--- config.mk ---
export PLATFORM = asap7
export DESIGN_NAME = multicycle_ctrl
export DESIGN_NICKNAME = d
export VERILOG_FILES = /design/src/rtl/multicycle_ctrl.sv
export SDC_FILE = /design/constraint.sdc
export NUM_CORES = 1
export LEC_CHECK = 0
export BUFFER_PORTS_ARGS = -buffer_cell BUFx2_ASAP7_75t_R
export CORE_ASPECT_RATIO = 0.9
export CORE_MARGIN = 2.5
export CORE_UTILIZATION = 30
export CORNER = BC
export CTS_CLUSTER_DIAMETER = 20
export DETAILED_ROUTE_END_ITERATION = 7
export PLACE_DENSITY_LB_ADDON = 0.15
export SYNTH_ARGS = -nofsm -noshare
export SYNTH_HDL_FRONTEND = slang
export SYNTH_SLANG_ARGS = --single-unit
--- constraint.sdc ---
# times in ps, capacitances in fF
create_clock -name clk -period 220 [get_ports clk]
set_input_delay 44 -clock clk [delete_from_list [all_inputs] [get_ports clk]]
set_output_delay 44 -clock clk [all_outputs]
set_load 1 [all_outputs]
--- src/rtl/multicycle_ctrl.sv ---
// Multi-cycle MIPS control unit: latches the fetched instruction into IR, walks a Moore FSM
// through IF/ID/EX/MEM/WB and counts retired instructions.
module multicycle_ctrl (
    input  logic        clk,
    input  logic        reset,
    input  logic [31:0] instr,
    output logic        ir_wr,
    output logic        pc_wr,
    output logic        jr,
    output logic        jump,
    output logic        npc_sel,
    output logic        reg_wr,
    output logic [1:0]  reg_dst,
    output logic [1:0]  mem_to_reg,
    output logic        alu_src,
    output logic [2:0]  alu_op,
    output logic        ext_op,
    output logic        mem_wr,
    output logic [2:0]  state,
    output logic [31:0] retired
);

    typedef enum logic [2:0] {
        StIf  = 3'd0,
        StId  = 3'd1,
        StEx  = 3'd2,
        StMem = 3'd3,
        StWb  = 3'd4
    } state_e;

    localparam logic [5:0] OpRtype = 6'h00;
    localparam logic [5:0] OpOri   = 6'h0d;
    localparam logic [5:0] OpLui   = 6'h0f;
    localparam logic [5:0] OpLw    = 6'h23;
    localparam logic [5:0] OpSw    = 6'h2b;
    localparam logic [5:0] OpBeq   = 6'h04;
    localparam logic [5:0] OpJ     = 6'h02;
    localparam logic [5:0] OpJal   = 6'h03;
    localparam logic [5:0] FnAddu  = 6'h21;
    localparam logic [5:0] FnSubu  = 6'h23;
    localparam logic [5:0] FnJr    = 6'h08;

    state_e      state_q, state_d;
    logic [31:0] ir_q, ir_d;
    logic [31:0] retired_q, retired_d;

    logic [5:0] op, funct;
    logic is_addu, is_subu, is_jr, is_ori, is_lui, is_lw, is_sw, is_beq, is_j, is_jal, is_nop;

    // Only opcode and funct drive decode; the operand fields belong to the datapath.
    logic unused_ir;
    assign unused_ir = ^ir_q[25:6];

    assign op    = ir_q[31:26];
    assign funct = ir_q[5:0];

    always_comb begin
        is_addu = (op == OpRtype) && (funct == FnAddu);
        is_subu = (op == OpRtype) && (funct == FnSubu);
        is_jr   = (op == OpRtype) && (funct == FnJr);
        is_ori  = (op == OpOri);
        is_lui  = (op == OpLui);
        is_lw   = (op == OpLw);
        is_sw   = (op == OpSw);
        is_beq  = (op == OpBeq);
        is_j    = (op == OpJ);
        is_jal  = (op == OpJal);
        is_nop  = !(is_addu || is_subu || is_jr || is_ori || is_lui || is_lw || is_sw ||
                    is_beq || is_j || is_jal);
    end

    // ALU/extender setup for the current IR, applied from EX onward so operands stay stable.
    logic [2:0] alu_op_ir;
    logic       alu_src_ir;
    logic       ext_op_ir;

    always_comb begin
        alu_op_ir  = 3'd0;
        alu_src_ir = 1'b0;
        ext_op_ir  = 1'b0;
        if (is_subu || is_beq) begin
            alu_op_ir = 3'd1;
        end else if (is_ori) begin
            alu_op_ir  = 3'd2;
            alu_src_ir = 1'b1;
        end else if (is_lui) begin
            alu_op_ir  = 3'd3;
            alu_src_ir = 1'b1;
        end else if (is_lw || is_sw) begin
            alu_src_ir = 1'b1;
            ext_op_ir  = 1'b1;
        end
    end

    always_comb begin
        state_d    = StIf;
        ir_wr      = 1'b0;
        pc_wr      = 1'b0;
        jr         = 1'b0;
        jump       = 1'b0;
        npc_sel    = 1'b0;
        reg_wr     = 1'b0;
        reg_dst    = 2'd0;
        mem_to_reg = 2'd0;
        alu_src    = 1'b0;
        alu_op     = 3'd0;
        ext_op     = 1'b0;
        mem_wr     = 1'b0;

        case (state_q)
            StIf: begin
                ir_wr   = 1'b1;
                state_d = StId;
            end
            StId: begin
                if (is_j) begin
                    jump  = 1'b1;
                    pc_wr = 1'b1;
                end else if (is_jr) begin
                    jr    = 1'b1;
                    pc_wr = 1'b1;
                end else if (is_nop) begin
                    pc_wr = 1'b1;
                end else if (is_jal) begin
                    state_d = StWb;
                end else begin
                    state_d = StEx;
                end
            end
            StEx: begin
                alu_op  = alu_op_ir;
                alu_src = alu_src_ir;
                ext_op  = ext_op_ir;
                if (is_beq) begin
                    npc_sel = 1'b1;
                    pc_wr   = 1'b1;
                end else if (is_lw || is_sw) begin
                    state_d = StMem;
                end else begin
                    state_d = StWb;
                end
            end
            StMem: begin
                alu_op  = alu_op_ir;
                alu_src = alu_src_ir;
                ext_op  = ext_op_ir;
                if (is_sw) begin
                    mem_wr = 1'b1;
                    pc_wr  = 1'b1;
                end else if (is_lw) begin
                    state_d = StWb;
                end
            end
            StWb: begin
                alu_op  = alu_op_ir;
                alu_src = alu_src_ir;
                ext_op  = ext_op_ir;
                reg_wr  = 1'b1;
                pc_wr   = 1'b1;
                if (is_addu || is_subu) begin
                    reg_dst = 2'd1;
                end else if (is_lw) begin
                    mem_to_reg = 2'd1;
                end else if (is_jal) begin
                    // PC has not advanced yet, so PC+4 is still the jal's return address.
                    reg_dst    = 2'd2;
                    mem_to_reg = 2'd2;
                    jump       = 1'b1;
                end
            end
            default: state_d = StIf;
        endcase

        // Reset must silence every control, including the IF-state ir_wr.
        if (!reset) begin
            ir_wr      = 1'b0;
            pc_wr      = 1'b0;
            jr         = 1'b0;
            jump       = 1'b0;
            npc_sel    = 1'b0;
            reg_wr     = 1'b0;
            reg_dst    = 2'd0;
            mem_to_reg = 2'd0;
            alu_src    = 1'b0;
            alu_op     = 3'd0;
            ext_op     = 1'b0;
            mem_wr     = 1'b0;
        end
    end

    always_comb begin
        ir_d      = ir_wr ? instr : ir_q;
        retired_d = pc_wr ? retired_q + 32'd1 : retired_q;
    end

    always_ff @(posedge clk or negedge reset) begin
        if (!reset) begin
            state_q   <= StIf;
            ir_q      <= 32'd0;
            retired_q <= 32'd0;
        end else begin
            state_q   <= state_d;
            ir_q      <= ir_d;
            retired_q <= retired_d;
        end
    end

    assign state   = state_q;
    assign retired = retired_q;

endmodule

==> flow_summary.json, run 1 <==
{
  "cts_buffer_depth": 2,
  "netlist_top_cells_count": "DFFASRHQNx1, INVx1, XNOR2x2",
  "vias_per_cell": 5.73,
  "cp.required_ps": 176,
  "critical_path_class": "reg -> out",
  "rsz0062_at_grt": "yes",
  "post-place-ws_ps": -17.6,
  "synthAdderAreaFrac_pct": 0,
  "grt_usage_pct": 4.27,
  "syn_to_final_growth_pct": 42.3,
  "synth_cells": 259,
  "synth_top_flop_cell": "DFFASRHQNx1",
  "m2Wirelength_um": 360,
  "p_comb_share_pct": 55.7,
  "setup-violations-final": 45,
  "irDropWorstVdd_mv": 5.91,
  "wl_per_cell_um": 1.82,
  "postPlaceCellArea_um2": 49.9,
  "synth_area_per_cell_um2": 0.144,
  "netSwitchingPower_uw": 499,
  "total_power_uw": 1350,
  "fp.dieH_um": 15.6,
  "ant_nets": 0,
  "maxSlewViolCount": 0,
  "drt_iter0_drc": 95,
  "finalCritPeriodShare_pct": 123,
  "worstPathMaxFanout": 5,
  "grt_overflow_total": 0,
  "holdWs_ps": 5.78,
  "fmax_ghz": 3.69,
  "grt_max_degree": 29,
  "critPathCaptureType": "output port",
  "yosysTopAreaCellShare_pct": 47.7,
  "cts_sinks": 47,
  "synth_top_cell_by_area": "DFFASRHQNx1",
  "grt_first_pass_wirelength_um": 1430,
  "power.internal_uw": 851,
  "synthTopCellsByArea": "DFFASRHQNx1, XNOR2x2, INVx1",
  "hold_viol": 0,
  "drc": 0,
  "period_needed_ps": 271,
  "h-tree-depth": 2,
  "cts_root_buffer": "BUFx4",
  "postLayoutCellArea_um2": 53.2,
  "fin_nets": 458,
  "dp_hpwl_um": 714,
  "wl_um": 912,
  "start_util_pct": 31.1,
  "clkPwrFrac_pct": 14.6,
  "drv_cap": 0,
  "row_count": 38,
  "synth_most_common_cell": "DFFASRHQNx1",
  "grt_pass1_vias": 2771,
  "clock_latency_ps": 45,
  "place_congestion": 0.520,
  "yosysWarningCount": 1,
  "synth-xor-area-share_pct": 13.0,
  "slew_headroom_pct": 76.7,
  "synthSimpleGateAreaFrac_pct": 24.3,
  "synth_comb_area_leader": "simple AND/OR/NAND/NOR gates",
  "numPortBuffers": 63,
  "skew_ps": 3.01,
  "ys_async_sr_fraction_pct": 100,
  "powerDensity_mw_per_mm2": 25400,
  "ys_types": 26,
  "syn_area_um2": 37.4,
  "seq_power_share_pct": 29.7,
  "num_vias": 2872,
  "pin_count": 85,
  "dr_wl_m4_um": 83,
  "die-area_um2": 261,
  "cp-start-kind": "flip-flop",
  "violations": "setup timing",
  "ys_seq_area_share_pct": 47.7,
  "die_w_um": 16.8,
  "status": "finished with violations",
  "antenna_cells": 0,
  "cts_tree": "built",
  "first_pass_iters": 4,
  "drive_gt1_share_pct": 44.2,
  "fill_cells": 677,
  "timing.final.ws_setup_ps": -51.3,
  "switching_share_pct": 37.0,
  "path_clk_slew_ps": 21,
  "final.setup.tns_ps": -1117,
  "fp.coreArea_um2": 120,
  "synth-seq-cells": 47,
  "holdCritPathClass": "in -> async",
  "synth-compound-area-share_pct": 7.10,
  "max_slew.worst_pin.slew_ps": 74.6,
  "dr_wl_m3_um": 422,
  "cp.arrival_ps": 227,
  "cts_buffers": 5,
  "holdBufCountCts": 0,
  "power_leakage_uw": 0.0310
}
metal layers:
| layer | vias to the layer above | global-route usage, % | part of all wire, % |
|---|---|---|---|
| M6 | 0 | 0 | 0 |
| M4 | 46 | 2.34 | 9.1 |
| M5 | 0 | 1.64 | 4.9 |
| M2 | 1577 | 8.85 | 39 |
| M1 | 1136 | - | - |
| M7 | - | 0 | 0 |
| M3 | 113 | 8.13 | 46 |
per-stage QoR:
step,utilization [%],std cells
floorplan,-,305
global placement,41.5,482
detailed placement,41.5,482
CTS,44.0,499
global route,44.2,501
finish,44.2,501
logic make-up (layout without fill, tap and decap cells):
| family | count (synthesis) | after routing |
|---|---|---|
| AND/OR/NAND/NOR | 96 | 96 |
| buffers and inverters | 58 | 178 |
| flip-flops | 47 | 47 |
| XOR/XNOR | 30 | 30 |
| AO/OA/AOI/OAI | 26 | 26 |
| other | 2 | 48 |
power by group through the flow:
stage,combinational [µW],clock [µW],sequential [µW]
finish,753,197,401
global route,789,212,407
CTS,751,203,402
detailed placement,658,0,413
global placement,655,0,411
floorplan,373,0,437
cell usage in the layout, fill, tap and decap left out, types with 2 or more instances in the layout:
master	instances
OR5x1	8
OR3x2	2
BUFx2	49
TIEHIx1	47
INVx2	4
AO221x1	2
AND3x1	11
OR2x2	4
OAI21x1	2
OA211x2	3
OR3x1	11
DFFASRHQNx1	47
AND4x1	8
OR4x1	18
NOR2x1	15
AND3x4	2
INVx1	42
AND2x2	4
BUFx6f	11
AND2x4	6
XNOR2x2	26
OA21x2	2
BUFx4	5
AO21x1	15
NAND2x1	3
XNOR2x1	4
BUFx3	64
registers in the layout, summed over array words and instances, names as in the netlist:
register and count:
retired 32, state 3, ir_q 12
worst paths after layout:
check,from,to,slack (ps),cells after the start
worst max-delay path,ir_q[26],pc_wr,-51,7
worst min-delay path,reset,state[1],6,2
max in group asynchronous,reset,retired[23],169,3
min in group clk,instr[30],ir_q[30],10,2
worst min register to register,retired[31],retired[31],43,2
worst max register to register,ir_q[29],retired[20],-31,9
area by class of cell:
| cell class | count | area [µm²] | area share, % |
|---|---|---|---|
| tap | 76 | 2.22 | 4.17 |
| inverter | 47 | 2.14 | 4.03 |
| clock inverter | 1 | 0.102 | 0.192 |
| multi-input combinational | 152 | 17.3 | 32.6 |
| sequential | 47 | 17.8 | 33.5 |
| timing repair buffer | 123 | 10.7 | 20.1 |
| clock buffer | 7 | 0.758 | 1.43 |
| tie | 48 | 2.10 | 3.95 |
worst max-delay path: stages (launching register included):
cell         delay (ps)
DFFASRHQNx1          56
AND4x1               27
AND4x1               26
AO221x1              19
OA211x2              23
BUFx6f               14
INVx2                 4
BUFx3                12
timing repair:
action | 4_1_cts | 5_1_grt
pin swaps | 22 | 8
endpoints found under the setup margin | 45 | 47
setup buffers | 10 | 3
gates resized for setup | 40 | 3
Power figures use the tool's default switching activity.
==> run 2: changes to the inputs <==
--- a/config.mk
+++ b/config.mk
@@ -13,6 +13,8 @@
 export CTS_CLUSTER_DIAMETER = 20
 export DETAILED_ROUTE_END_ITERATION = 7
 export PLACE_DENSITY_LB_ADDON = 0.15
+export REMOVE_ABC_BUFFERS = 1
+export SLEW_MARGIN = 20
 export SYNTH_ARGS = -nofsm -noshare
 export SYNTH_HDL_FRONTEND = slang
 export SYNTH_SLANG_ARGS = --single-unit
==> run 2 against run 1 <==
The flow still finishes with violations (setup timing); cell area rose by 1.9%; sequential share of layout area decreased by 0.64 points; power rose by 5.8%; maximum frequency rose by 1.8%; combinational power rose by 9.4%; register-to-register slack worse by 11 ps; critical path depth unchanged; non-clock buffer count is 6 higher; clock skew fell by 0.27 ps; count of clock-buffer cells in the layout unchanged; highest routed layer unchanged.
==> flow_summary.json, run 2 (synthesis gave the netlist of run 1 again) <==
{
  "ant_nets": 0,
  "drive_gt1_share_pct": 44.5,
  "fmax_ghz": 3.75,
  "hold_viol": 0,
  "holdWs_ps": 10.5,
  "finalCritPeriodShare_pct": 121,
  "cts_root_buffer": "BUFx4",
  "syn_to_final_growth_pct": 45.0,
  "power_leakage_uw": 0.0325,
  "die-area_um2": 261,
  "timing.rr.end": "retired[20]",
  "die_w_um": 16.8,
  "mostFrequentLayoutCell": "BUFx3",
  "switching_share_pct": 35.7,
  "clkPwrFrac_pct": 14.1,
  "critPathCaptureType": "output port",
  "max_slew.worst_pin.slew_ps": 83.7,
  "timing.final.ws_setup_ps": -46.4,
  "cp-start-kind": "flip-flop",
  "drt_iter0_drc": 80,
  "row_count": 38,
  "first_pass_iters": 2,
  "vias_per_cell": 5.71,
  "cts_sinks": 47,
  "wl_um": 912,
  "cp.arrival_ps": 222,
  "r2r_slack_ps": -43,
  "place_congestion": 0.515,
  "seq_power_share_pct": 28.1,
  "hp-start": "instr[5]",
  "largest_register_ffs": 32,
  "grt_usage_pct": 4.15,
  "slew_headroom_pct": 73.8,
  "h-tree-depth": 2,
  "start_util_pct": 31.1,
  "status": "finished with violations",
  "dp_hpwl_um": 699,
  "netSwitchingPower_uw": 510,
  "fp.coreArea_um2": 120,
  "numPortBuffers": 63,
  "drv_cap": 0,
  "grt_max_degree": 30,
  "clock_latency_ps": 44,
  "holdBufCountCts": 0,
  "maxSlewViolCount": 0,
  "grt_first_pass_wirelength_um": 1400,
  "critical_path_class": "reg -> out",
  "grt_pass1_vias": 2764,
  "powerDensity_mw_per_mm2": 26400,
  "wl_per_cell_um": 1.80,
  "grt_overflow_total": 0,
  "pin_count": 85,
  "r2r-start": "ir_q[26]",
  "skew_ps": 2.74,
  "power.internal_uw": 918,
  "post-place-ws_ps": -27.0,
  "violations": "setup timing",
  "holdCritPathClass": "in -> reg",
  "cts_buffers": 5,
  "cp.required_ps": 176,
  "worstPathMaxFanout": 4,
  "setup-violations-final": 47,
  "reg2reg_depth": 10,
  "path_clk_slew_ps": 20,
  "hold_depth": 2,
  "p_comb_share_pct": 57.7,
  "fin_nets": 464,
  "cts_tree": "built",
  "drc": 0,
  "total_power_uw": 1430,
  "fp.dieH_um": 15.6,
  "hold_end": "ir_q[5]",
  "antenna_cells": 0,
  "irDropWorstVdd_mv": 6.19,
  "cts_buffer_depth": 2,
  "period_needed_ps": 266,
  "rsz0062_at_grt": "yes",
  "num_vias": 2894,
  "final_util_pct": 45.1,
  "layout_common_cells": "BUFx3, BUFx2, DFFASRHQNx1, TIEHIx1, INVx1"
}
==> run 2: cell types whose count changed in the layout (fill, tap and decap cells not counted), sizes merged <==
cell / delta
BUF: +6
==> run 2: worst max-delay path by stage <==
stage	to	startpoint	cells past startpoint	slack, ps
after floorplan	retired[12]	ir_q[29]	6	-37
after global placement	pc_wr	ir_q[29]	7	-25
after detailed placement	pc_wr	ir_q[29]	7	-27
after CTS	pc_wr	ir_q[29]	7	-50
after global routing	pc_wr	ir_q[26]	7	-57
final	pc_wr	ir_q[26]	7	-46
==> run 2: layout make-up <==
class	instances	area (µm²)
Multi-Input combinational cell	152	17.2
Inverter	47	2.11
Tie cell	48	2.10
Tap cell	76	2.22
Clock inverter	1	0.0875
Timing Repair Buffer	129	11.8
Clock buffer	7	0.816
Sequential cell	47	17.8
Fill cell	674	66.0
==> run 2: worst max-delay path, stage by stage, from the launching register on <==
cell	delay, ps
DFFASRHQNx1	54
AND4x1	27
AND4x1	25
AO221x1	18
OA211x2	23
BUFx6f	13
INVx2	4
BUFx3	12
==> run 2: power groups by stage <==
stage	Sequential, µW	Clock [µW]	Combinational, µW
after global routing	408	218	864
after global placement	411	0	634
final	402	202	824
after detailed placement	411	0	635
after CTS	403	208	710
after floorplan	437	0	344
==> run 2: repair_timing <==
| item | in CTS | in global routing |
|---|---|---|
| pin swaps | 17 | 22 |
| gates cloned | 1 | 2 |
| resized for setup | 33 | 17 |
| hold endpoints to repair | 0 | 0 |
| endpoints found under the setup margin | 47 | 47 |
| setup buffers | 9 | 9 |
==> run 2: per-layer routing <==
metal	vias up	wire length [µm]	global-route usage (%)	part of all wire (%)
M7	-	0	0	0
M1	1150	-	-	-
M4	46	98	2.39	11
M2	1557	366	9.16	40
M5	0	44	1.38	4.8
M6	0	0	0	0
M3	141	403	7.49	44
==> run 2: through the flow <==
step                setup TNS (ps)  std cells  cell area [µm²]
floorplan                     -966        294             38.6
global placement              -380        479             49.6
detailed placement            -449        479             49.6
CTS                          -1117        496             52.3
global route                 -1735        507             54.2
finish                       -1356        507             54.2
